File: src/rtl/cotm32_pkg.sv
// rtl/cotm32_pkg.sv - shared core types: XLEN and branch-history counter state/transition.
package cotm32_pkg;

   localparam int XLEN = 32;

   typedef enum logic [1:0] {
      SNT = 2'b00,
      WNT = 2'b01,
      WT  = 2'b10,
      ST  = 2'b11
   } bht_state_t;

   // Saturating step toward the resolved direction.
   function automatic bht_state_t bht_next(input bht_state_t s, input logic take);
      bht_state_t n;
      n = s;
      if (take && (s != ST)) begin
         n = bht_state_t'(s + 2'd1);
      end else if (!take && (s != SNT)) begin
         n = bht_state_t'(s - 2'd1);
      end
      return n;
   endfunction

endpackage

File: src/rtl/bht_ctr.sv
// rtl/bht_ctr.sv - one 2-bit saturating direction counter of the branch history table.
module bht_ctr
   import cotm32_pkg::*;
#(
   parameter bht_state_t INIT_STATE = WNT
) (
   input  logic       i_clk,
   input  logic       i_rst,
   input  logic       i_en,
   input  logic       i_take,
   output bht_state_t o_state
);

   always_ff @(posedge i_clk or posedge i_rst) begin
      if (i_rst) begin
         o_state <= INIT_STATE;
      end else if (i_en) begin
         o_state <= bht_next(o_state, i_take);
      end
   end

endmodule

File: src/rtl/bht.sv
// rtl/bht.sv - branch history table: PC-indexed 2-bit predictor with write-first bypass,
// registered prediction, mispredict flag and branch/mispredict event counters.
module bht
   import cotm32_pkg::*;
#(
   parameter int         ENTRIES    = 64,
   parameter bht_state_t INIT_STATE = WNT,
   parameter int         CNT_W      = 32
) (
   input  logic             i_clk,
   input  logic             i_rst,
   input  logic             i_lookup_valid,
   input  logic [XLEN-1:0]  i_lookup_pc,
   input  logic             i_flush,
   output logic             o_pred_valid,
   output logic             o_pred_taken,
   input  logic             i_upd_valid,
   input  logic [XLEN-1:0]  i_upd_pc,
   input  logic             i_upd_take,
   input  logic             i_upd_pred,
   output logic             o_mispredict,
   output logic [CNT_W-1:0] o_branch_count,
   output logic [CNT_W-1:0] o_mispredict_count
);

   localparam int IDX_W = $clog2(ENTRIES);

   logic [IDX_W-1:0] lk_idx;
   logic [IDX_W-1:0] upd_idx;
   bht_state_t       ctr_state [ENTRIES];
   bht_state_t       lk_raw;
   bht_state_t       lk_state;
   logic             lk_fire;
   logic             unused_pc_bits;

   // Untagged table: low two PC bits and everything above the index simply alias.
   assign lk_idx  = i_lookup_pc[IDX_W+1:2];
   assign upd_idx = i_upd_pc[IDX_W+1:2];
   assign unused_pc_bits = ^{i_lookup_pc[XLEN-1:IDX_W+2], i_lookup_pc[1:0],
                             i_upd_pc[XLEN-1:IDX_W+2], i_upd_pc[1:0]};

   for (genvar g = 0; g < ENTRIES; g++) begin : g_ctr
      bht_ctr #(
         .INIT_STATE(INIT_STATE)
      ) u_ctr (
         .i_clk   (i_clk),
         .i_rst   (i_rst),
         .i_en    (i_upd_valid && (upd_idx == IDX_W'(g))),
         .i_take  (i_upd_take),
         .o_state (ctr_state[g])
      );
   end

   // Same-index update in this cycle: predict from the value being written.
   assign lk_raw   = ctr_state[lk_idx];
   assign lk_state = (i_upd_valid && (upd_idx == lk_idx)) ? bht_next(lk_raw, i_upd_take) : lk_raw;
   assign lk_fire  = i_lookup_valid && !i_flush;

   always_ff @(posedge i_clk or posedge i_rst) begin
      if (i_rst) begin
         o_pred_valid <= 1'b0;
         o_pred_taken <= 1'b0;
      end else begin
         o_pred_valid <= lk_fire;
         if (lk_fire) begin
            o_pred_taken <= lk_state[1];
         end
      end
   end

   assign o_mispredict = i_upd_valid && (i_upd_take != i_upd_pred);

   always_ff @(posedge i_clk or posedge i_rst) begin
      if (i_rst) begin
         o_branch_count     <= '0;
         o_mispredict_count <= '0;
      end else if (i_upd_valid) begin
         o_branch_count <= o_branch_count + CNT_W'(1);
         if (o_mispredict) begin
            o_mispredict_count <= o_mispredict_count + CNT_W'(1);
         end
      end
   end

endmodule

File: config.mk
export PLATFORM = asap7
export DESIGN_NAME = bht
export DESIGN_NICKNAME = d
export VERILOG_FILES = /design/src/rtl/cotm32_pkg.sv /design/src/rtl/bht_ctr.sv /design/src/rtl/bht.sv
export SDC_FILE = /design/constraint.sdc
export NUM_CORES = 1
export LEC_CHECK = 0
export ABC_CLOCK_PERIOD_IN_PS = 290
export BUFFER_PORTS_ARGS = -buffer_cell BUFx3_ASAP7_75t_R
export CAP_MARGIN = 30
export CORE_UTILIZATION = 55
export CORNER = BC
export DETAILED_ROUTE_END_ITERATION = 16
export PLACE_DENSITY = 0.8
export SLEW_MARGIN = 20
export SYNTH_ARGS = -nofsm -noshare
export SYNTH_HDL_FRONTEND = slang
export SYNTH_HIERARCHICAL = 1
export SYNTH_MINIMUM_KEEP_SIZE = 0
export SYNTH_SLANG_ARGS = --single-unit
File: constraint.sdc
# times in ps, capacitances in fF
create_clock -name i_clk -period 290 [get_ports i_clk]
set_input_delay 14.5 -clock i_clk [delete_from_list [all_inputs] [get_ports i_clk]]
set_output_delay 14.5 -clock i_clk [all_outputs]
set_load 1 [all_outputs]
==> metrics.cfg, run 1 <==
[floorplan]
core_area_um2 = 350
rows = 69
io_pins = 138
die_h_um = 20.9
initial_core_util_pct = 55.9
dieArea_um2 = 435
die_w_um = 20.9

[power]
p_per_area_mw_per_mm2 = 20400
vdd_ir_drop_max_v = 0.00793
leakagePower_uw = 0.122
power.total_uw = 4520

[clock_tree]
cts_made_buffers = 17
cts_tree = built
clkTransAtPathRegs_ps = 17
root_buffer = BUFx4
htree_levels = 4
cts.sinks = 194
clk_latency_ps = 67
clockBufferDepth = 2
postCtsResizedCells = 0

[worst_hold_path]
hp-class = input pin to register
whs_path_depth = 4
hold-path-endpoint = o_pred_taken
hold_path_startpoint = i_lookup_pc[7]

[logic_synthesis]
synth_top_area_cell = DFFASRHQNx1
synthXorXnorAreaFrac_pct = 5.36
synthFlopType = DFFASRHQNx1
synth_common_cells = INVx1, AO21x1, DFFASRHQNx1, AND3x1, NAND2x1
synth.distinct_cells = 32
yosysWarnings = 96
synthSimpleGateAreaFrac_pct = 19.8
synth_comb_area_leader = compound AO/OA/AOI/OAI gates
synth_top_cell_area_share_pct = 37.6
yosysMostFrequentCell = INVx1
ys_seq_area_share_pct = 37.6
synth_fa_ha_area_share_pct = 0
syn_avg_cell_area_um2 = 0.125
synthArstFlopShare_pct = 100
ys_ff_latch = 194
synthesis.instances = 1563
synth_area_leaders = DFFASRHQNx1, AO21x1, INVx1, AO221x2, AND3x1
syn-cell-area_um2 = 196
synth_compound_area_share_pct = 22.9

[placed_design]
place_ws_ps = 7.12
portBuffers = 85
post-dp-hpwl_um = 2790
placed_cell_area_um2 = 213
gp_congestion = 0.571
placed_cells = 1897

[worst_setup_path]
reg2reg_depth = 8
start_kind = register
end_kind = register
crit_path_frequent_cell = OR5x1
r2r_end = o_mispredict_count[29]
max_stage_delay_ps = 44
slowest_stage = DFFASRHQNx1
path_cells = OR3x1 > OR5x1 > OR5x1 > BUFx3 > OR3x1 > OR4x1 > OR5x1 > XNOR2x1
cp_data_required_time_ps = 342
cp.arrival_ps = 336
r2r_start = o_mispredict_count[0]
reg2reg_slack_ps = 6
worst-setup-path-type = register to register
critPathMaxFanout = 10

[timing]
hold_violations = 0
rsz0062_at_grt = false
period_minus_slack_ps = 284
fmax_mhz = 3520
setup_viol = 0
timing.setup.tns_ps = 0
period_share_pct = 98.1
fin_ws_ps = 5.52
drv_slew = 0
finClkSkew_ps = 5.54
relSlewSlack_pct = 52.5
tightest_slew_ps = 152

[cells_and_area]
drive_above_1_share_pct = 33.5
finalInstanceArea_um2 = 221
nets = 1874
n_fill_cell = 1785
num_antenna_cells = 0
stdcell_count = 1954
area_growth_pct = 13.1

[global_route]
first_global_vias = 12800
grt_start_max_net_pins = 73
grt_pass1_wl_um = 6180
overflow = 0
grtUsageTotal_pct = 10.9

[flow_run]
cap_violations = 0

[drt]
drc = 0
avgViaCountPerCell = 7.32
wl_per_cell_um = 1.99
drt_first_pass_iters = 4
routed_wl_um = 3890
ant_nets = 0
drtIter0Drc = 343
vias = 14300

[run_status]
outcome = complete, no violations

## cell usage in the layout (no fill, tap or decap), types with 61 or more instances in the layout
cell type and n:
BUFx3 101, AND3x1 113, NAND2x1 78, TIEHIx1 194, XNOR2x2 61, INVx6 64, AND2x4 64, AO221x2 64
AO21x1 196, DFFASRHQNx1 194, INVx1 328, OA21x2 67
## per-stage QoR
stage	hold slack, ps	utilization, %
final	3.90	63.2
after global routing	1.85	63.2
after CTS	0.887	63.2
after floorplan	2.05	-
after detailed placement	35.2	60.7
after global placement	33.9	60.5
## flip-flops by register name, summed over array words and instances, names as in the netlist
| register | flops |
|---|---|
| g_ctr.u_ctr/o_state | 128 |
| o_branch_count | 32 |
| o_mispredict_count | 32 |
| o_pred_taken | 1 |
| o_pred_valid | 1 |
## area by class of cell
type                            instances  area, um^2  share of cell area [%]
Sequential cell                       194        73.5                    33.2
Tie cell                              194        8.49                    3.84
Timing Repair Buffer                  134        12.2                    5.52
Clock buffer                           18        3.44                    1.56
Clock inverter                         14        3.44                    1.56
Tap cell                              138        4.02                    1.82
Inverter                              394        21.9                    9.92
Multi-Input combinational cell        868        94.2                    42.6
## worst max path at each step
stage / cells after the start / endpoint / slack [ps] / start
CTS: 8 / o_mispredict_count[29] / 5 / o_mispredict_count[1]
detailed placement: 8 / o_mispredict_count[29] / 7 / o_mispredict_count[1]
finish: 8 / o_mispredict_count[29] / 6 / o_mispredict_count[0]
global route: 8 / o_mispredict_count[29] / 1 / o_mispredict_count[1]
global placement: 8 / o_mispredict_count[29] / 9 / o_mispredict_count[1]
floorplan: 8 / o_mispredict_count[27] / 4 / o_mispredict_count[0]
## power by group
part           total [uW]  internal [uW]  switching, uW  leakage, uW
logic                1900           1050            849       0.0958
clock network         816            376            440      0.00460
registers            1810           1350            457       0.0215
## metal layers
layer  vias up  wire length (um)  GRT usage [%]  share of wire [%]
M1        5373                 -              -                  -
M2        7924              1390           25.7                 36
M3         948              1960           22.5                 51
M4          60               477           2.91                 12
M5           2                52           1.88                1.3
M6           0                 0              0                  0
M7           -                 0              0                  0
## repair_timing
action                                 4_1_cts  5_1_grt
hold buffers                                23        1
setup buffers                                0        1
setup endpoints to repair                    0        1
endpoints found under the hold margin      103        1
## critical path: cells and delay by family (launching register included)
kind	cells	cell delay (ps)
xor+xnor	1	11
flops	1	44
simple gates	6	192
buf+inv	1	22
## logic make-up (layout without fill, tap and decap cells)
family | after synthesis | in the layout
DFF | 194 | 194
and+or+nand+nor | 390 | 390
other | 65 | 194
AOI/OAI and AO/OA | 413 | 413
buffers and inverters | 436 | 560
xor gates and xnor gates | 65 | 65
Power figures use the tool's default switching activity.
==> inputs of run 2 (changes only) <==
--- a/config.mk
+++ b/config.mk
@@ -8,10 +8,12 @@
 export ABC_CLOCK_PERIOD_IN_PS = 290
 export BUFFER_PORTS_ARGS = -buffer_cell BUFx3_ASAP7_75t_R
 export CAP_MARGIN = 30
-export CORE_UTILIZATION = 55
+export CELL_PAD_IN_SITES_DETAIL_PLACEMENT = 0
+export CELL_PAD_IN_SITES_GLOBAL_PLACEMENT = 1
+export CORE_UTILIZATION = 43
 export CORNER = BC
 export DETAILED_ROUTE_END_ITERATION = 16
-export PLACE_DENSITY = 0.8
+export PLACE_DENSITY = 0.79
 export SLEW_MARGIN = 20
 export SYNTH_ARGS = -nofsm -noshare
 export SYNTH_HDL_FRONTEND = slang
==> metrics.cfg, run 2 (synthesized netlist as in run 1, its figures left out) <==
[run_status]
outcome = complete, no violations  ; unchanged

[power]
leakagePower_uw = 0.124  ; was 0.122 uW
p_per_area_mw_per_mm2 = 21600  ; was 20,400 mW/mm^2
vdd_ir_drop_max_v = 0.0109  ; was 0.00793 V

[cells_and_area]
top_register = g_ctr.u_ctr/o_state  ; unchanged
drive_above_1_share_pct = 33.3  ; was 33.5%
finalInstanceArea_um2 = 222  ; was 221 um^2
layout.area.seq_um2 = 73.5  ; unchanged
n_fill_cell = 2324  ; was 1,785
largest_reg_flops = 128  ; unchanged
fin_util_pct = 49.4  ; was 63.2%
num_antenna_cells = 0  ; unchanged
layout_common_cells = INVx1, AO21x1, DFFASRHQNx1, TIEHIx1, AND3x1  ; unchanged
area_growth_pct = 13.3  ; was 13.1%
multiInputGateArea_um2 = 94.2  ; unchanged
top_regs = g_ctr.u_ctr/o_state x128, o_branch_count x32, o_mispredict_count x32  ; unchanged
nets = 1868  ; was 1,874
final_common_cell = INVx1  ; unchanged

[worst_setup_path]
crit_path_frequent_cell = OR5x1  ; unchanged
end_kind = register  ; unchanged
reg2reg_slack_ps = 10  ; was 6 ps
critPathTopFamily = simple AND/OR/NAND/NOR gates  ; unchanged
max_stage_delay_ps = 42  ; was 44 ps
path_cells = OR3x1 > OR5x1 > OR5x1 > BUFx6f > OR3x1 > OR4x1 > OR5x1 > XNOR2x1  ; was OR3x1 > OR5x1 > OR5x1 > BUFx3 > OR3x1 > OR4x1 > OR5x1 > XNOR2x1
critical_path_buf_inv_count = 1  ; unchanged
critPathMaxFanout = 10  ; unchanged
r2r_end = o_mispredict_count[29]  ; unchanged
cp.depth = 8  ; unchanged
worst-setup-path-type = register to register  ; unchanged
slowest_stage = DFFASRHQNx1  ; unchanged
r2r_start = o_mispredict_count[1]  ; was o_mispredict_count[0]
cp_data_required_time_ps = 336  ; was 342 ps
cp.arrival_ps = 326  ; was 336 ps
start_kind = register  ; unchanged
reg2reg_depth = 8  ; unchanged

[drt]
ant_nets = 0  ; unchanged
drc = 0  ; unchanged
drt_first_pass_iters = 4  ; unchanged
wl_per_cell_um = 2.07  ; was 1.99 um
avgViaCountPerCell = 7.08  ; was 7.32
routed_wl_um = 4080  ; was 3890 um
vias = 13900  ; was 14,300
drtIter0Drc = 510  ; was 343

[global_route]
grtUsageTotal_pct = 9.20  ; was 10.9%
grt_pass1_wl_um = 6310  ; was 6180 um
overflow = 0  ; unchanged
first_global_vias = 12600  ; was 12,800
grt_start_max_net_pins = 147  ; was 73

[clock_tree]
cts_tree = built  ; unchanged
htree_levels = 4  ; unchanged
root_buffer = BUFx8  ; was BUFx4
cts_made_buffers = 17  ; unchanged
clockBufferDepth = 2  ; unchanged
clk_latency_ps = 64  ; was 67 ps
clkTransAtPathRegs_ps = 11  ; was 17 ps
cts.sinks = 194  ; unchanged
postCtsResizedCells = 0  ; unchanged

[timing]
period_share_pct = 96.7  ; was 98.1%
hold_slack_ps = 7.05  ; was 3.90 ps
period_minus_slack_ps = 280  ; was 284 ps
relSlewSlack_pct = 23.9  ; was 52.5%
tightest_slew_ps = 244  ; was 152 ps
drv_slew = 0  ; unchanged
fmax_mhz = 3570  ; was 3520 MHz
timing.setup.tns_ps = 0  ; unchanged
hold_violations = 0  ; unchanged
rsz0062_at_grt = false  ; unchanged
setup_viol = 0  ; unchanged
finClkSkew_ps = 5.33  ; was 5.54 ps

[placed_design]
gp_congestion = 0.575  ; was 0.571
post-dp-hpwl_um = 2900  ; was 2790 um
portBuffers = 85  ; unchanged
placed_cell_area_um2 = 213  ; about the same

[flow_run]
cap_violations = 0  ; unchanged

[floorplan]
dieArea_um2 = 544  ; was 435 um^2
io_pins = 138  ; unchanged
die_h_um = 23.3  ; was 20.9 um
rows = 78  ; was 69
die_w_um = 23.3  ; was 20.9 um
core_area_um2 = 448  ; was 350 um^2
initial_core_util_pct = 43.6  ; was 55.9%

[worst_hold_path]
hold_path_startpoint = i_upd_pc[3]  ; was i_lookup_pc[7]
hp-class = input pin to register  ; unchanged
hold-path-endpoint = g_ctr[3].u_ctr/o_state[1]  ; was o_pred_taken
whs_path_depth = 4  ; unchanged

## run 2: area by class of cell
| type | count | area share (%) |
|---|---|---|
| well taps | 156 | 2.05 |
| multi-input cells | 868 | 42.5 |
| clock buffers | 24 | 2.88 |
| repair buffers | 128 | 5.27 |
| inverters | 394 | 9.91 |
| tie cells | 194 | 3.83 |
| flip-flops and latches | 194 | 33.2 |
| clock inverters | 8 | 0.349 |
## run 2: power breakdown
part	switching (uW)	internal (uW)	leakage, uW
Clock	435	639	0.00690
Sequential	454	1360	0.0215
Combinational	845	1050	0.0954
Total	1730	3040	0.124
## run 2: through the flow
stage                     cells  setup WS, ps  power (uW)
after detailed placement   1915          10.4        3700
after global routing       1966          2.64        4940
after floorplan            1692          3.77        3370
after CTS                  1964          5.30        4790
after global placement     1915          10.7        3670
final                      1966          9.52        4780
## run 2: worst max-delay path by stage
stage	end	startpoint	slack [ps]
2_1_floorplan	o_mispredict_count[27]	o_mispredict_count[0]	4
3_3_place_gp	o_mispredict_count[29]	o_mispredict_count[1]	11
3_5_place_dp	o_mispredict_count[29]	o_mispredict_count[1]	10
4_1_cts	o_mispredict_count[29]	o_mispredict_count[1]	5
5_1_grt	o_mispredict_count[29]	o_mispredict_count[0]	3
6_report	o_mispredict_count[29]	o_mispredict_count[1]	10
## run 2: tightest hold or removal path, cell delays in order
cell	delay, ps
BUFx3	16
AND4x1	19
AO21x1	15
AO21x1	14
## run 2: metal layers
metal	part of all wire [%]	global-route usage, %	wire length (um)	up-vias
M1	-	-	-	5364
M2	40	21.8	1630	7847
M3	50	18.5	2030	661
M4	8.2	2.43	333	54
M5	2.0	2.29	82	0
M6	0	0	0	0
M7	0	0	0	-
## run 2: what timing repair did
item,4_1_cts,5_1_grt
setup endpoints to repair,0,3
hold buffers,17,0
endpoints found under the hold margin,71,0
setup buffers,0,1
==> inputs of run 3 (changes only) <==
--- a/config.mk
+++ b/config.mk
@@ -10,10 +10,10 @@
 export CAP_MARGIN = 30
 export CELL_PAD_IN_SITES_DETAIL_PLACEMENT = 0
 export CELL_PAD_IN_SITES_GLOBAL_PLACEMENT = 1
-export CORE_UTILIZATION = 43
+export CORE_UTILIZATION = 35
 export CORNER = BC
 export DETAILED_ROUTE_END_ITERATION = 16
-export PLACE_DENSITY = 0.79
+export PLACE_DENSITY = 0.67
 export SLEW_MARGIN = 20
 export SYNTH_ARGS = -nofsm -noshare
 export SYNTH_HDL_FRONTEND = slang
==> metrics.cfg, run 3 (synthesized netlist as in run 1, its figures left out) <==
[placed_design]
post-dp-hpwl_um = 3060  ; was 2900 um
gp_congestion = 0.565  ; was 0.575
placed_cell_area_um2 = 213  ; about the same
portBuffers = 85  ; unchanged

[power]
vdd_ir_drop_max_v = 0.00544  ; was 0.0109 V
power.total_uw = 4760  ; was 4780 uW
p_per_area_mw_per_mm2 = 21300  ; was 21,600 mW/mm^2
leakagePower_uw = 0.124  ; about the same

[cells_and_area]
finalInstanceArea_um2 = 224  ; was 222 um^2
area_growth_pct = 14.4  ; was 13.3%
final_common_cell = INVx1  ; unchanged
layout.area.seq_um2 = 73.5  ; unchanged
layout_common_cells = INVx1, AO21x1, DFFASRHQNx1, TIEHIx1, AND3x1  ; unchanged
top_register = g_ctr.u_ctr/o_state  ; unchanged
n_fill_cell = 2779  ; was 2,324
nets = 1872  ; was 1,868
top_regs = g_ctr.u_ctr/o_state x128, o_branch_count x32, o_mispredict_count x32  ; unchanged
drive_above_1_share_pct = 33.4  ; was 33.3%
multiInputGateArea_um2 = 94.2  ; unchanged
num_antenna_cells = 0  ; unchanged
largest_reg_flops = 128  ; unchanged

[drt]
ant_nets = 0  ; unchanged
routed_wl_um = 4270  ; was 4080 um
drt_first_pass_iters = 4  ; unchanged
drtIter0Drc = 370  ; was 510
avgViaCountPerCell = 7.08  ; about the same
wl_m3_um = 2050  ; was 2030 um
wl_per_cell_um = 2.15  ; was 2.07 um
wl_m4_um = 301  ; was 333 um
wl_m2_um = 1840  ; was 1630 um
vias = 14100  ; was 13,900
drc = 0  ; unchanged

[worst_setup_path]
crit_path_frequent_cell = OR5x1  ; unchanged
end_kind = register  ; unchanged
start_kind = register  ; unchanged
cp_data_required_time_ps = 338  ; was 336 ps
slowest_stage = OR5x1  ; was DFFASRHQNx1
max_stage_delay_ps = 44  ; was 42 ps
worst-setup-path-type = register to register  ; unchanged
critPathMaxFanout = 4  ; was 10
path_cells = OR3x1 > OR5x1 > OR5x1 > OR5x1 > OR3x1 > OR5x1 > XNOR2x1  ; was OR3x1 > OR5x1 > OR5x1 > BUFx6f > OR3x1 > OR4x1 > OR5x1 > XNOR2x1
cp.arrival_ps = 328  ; was 326 ps

[timing]
relSlewSlack_pct = 22.4  ; was 23.9%
drv_slew = 0  ; unchanged
hold_violations = 0  ; unchanged
tightest_slew_ps = 248  ; was 244 ps
period_share_pct = 96.7  ; about the same
timing.setup.tns_ps = 0  ; unchanged
setup_viol = 0  ; unchanged
rsz0062_at_grt = false  ; unchanged
finClkSkew_ps = 5.86  ; was 5.33 ps
fmax_mhz = 3570  ; about the same
period_minus_slack_ps = 280  ; about the same

[clock_tree]
root_buffer = BUFx8  ; unchanged
clockBufferDepth = 2  ; unchanged
cts_made_buffers = 17  ; unchanged
cts_tree = built  ; unchanged
cts.sinks = 194  ; unchanged
htree_levels = 4  ; unchanged
clk_latency_ps = 64  ; about the same
postCtsResizedCells = 0  ; unchanged
clkTransAtPathRegs_ps = 13  ; was 11 ps

[flow_run]
cap_violations = 0  ; unchanged

[floorplan]
rows = 87  ; was 78
die_h_um = 25.6  ; was 23.3 um
dieArea_um2 = 657  ; was 544 um^2
initial_core_util_pct = 35.3  ; was 43.6%
die_w_um = 25.6  ; was 23.3 um
io_pins = 138  ; unchanged
core_area_um2 = 554  ; was 448 um^2

[worst_hold_path]
hp-class = input pin to register  ; unchanged

[global_route]
grtUsageTotal_pct = 7.98  ; was 9.20%
grt_start_max_net_pins = 103  ; was 147
overflow = 0  ; unchanged
first_global_vias = 12500  ; was 12,600
grt_pass1_wl_um = 6540  ; was 6310 um

[run_status]
outcome = complete, no violations  ; unchanged

==> run 3: where the power goes <==
part	internal [uW]	switching (uW)	leakage [uW]
registers	1360	455	0.0215
logic	1040	847	0.0954
clock network	573	487	0.00671
total	2970	1790	0.124
==> run 3: final timing paths <==
path	cells after the start	endpoint	slack (ps)	startpoint
max in group asynchronous	6	o_branch_count[25]	185	i_rst
setup reg to reg	7	o_mispredict_count[27]	10	o_mispredict_count[0]
hold / removal	4	g_ctr[44].u_ctr/o_state[0]	5	i_upd_pc[4]
min in group asynchronous	5	g_ctr[2].u_ctr/o_state[1]	6	i_rst
hold reg to reg	2	o_mispredict_count[31]	43	o_mispredict_count[31]
setup / recovery	7	o_mispredict_count[27]	10	o_mispredict_count[0]
==> run 3: worst max-delay path: cells and delay by family (launching register included) <==
family | cells | cell delay [ps]
xor gates and xnor gates | 1 | 10
and+or+nand+nor | 6 | 209
DFF | 1 | 43
==> run 3: cell type report <==
type / count / area share (%)
Tap cell: 174 / 2.27
Clock buffer: 17 / 2.37
Multi-Input combinational cell: 868 / 42.1
Clock inverter: 14 / 1.56
Tie cell: 194 / 3.79
Inverter: 394 / 9.81
Sequential cell: 194 / 32.9
Timing Repair Buffer: 132 / 5.23
==> run 3: metal layers <==
metal | GRT usage, % | share of wire (%)
M2 | 19.9 | 43
M5 | 1.77 | 1.6
M6 | 0 | 0.047
M4 | 1.94 | 7.1
M7 | 0 | 0
M3 | 15.5 | 48
==> run 3: repair_timing <==
| action | 4_1_cts | 5_1_grt |
|---|---|---|
| hold buffers | 19 | 0 |
| setup buffers | 0 | 1 |
| endpoints found under the hold margin | 64 | 0 |
| endpoints found under the setup margin | 0 | 2 |
==> run 3: through the flow <==
stage / hold WS (ps) / worst slack, ps / utilization [%] / cells
5_1_grt: 2.31 / 3.48 / 40.4 / 1987
2_1_floorplan: 2.05 / 3.77 / - / 1692
6_report: 4.92 / 9.56 / 40.4 / 1987
3_3_place_gp: 31.3 / 8.18 / 38.5 / 1936
4_1_cts: 0.995 / 2.06 / 40.3 / 1986
3_5_place_dp: 31.2 / 6.95 / 38.5 / 1936
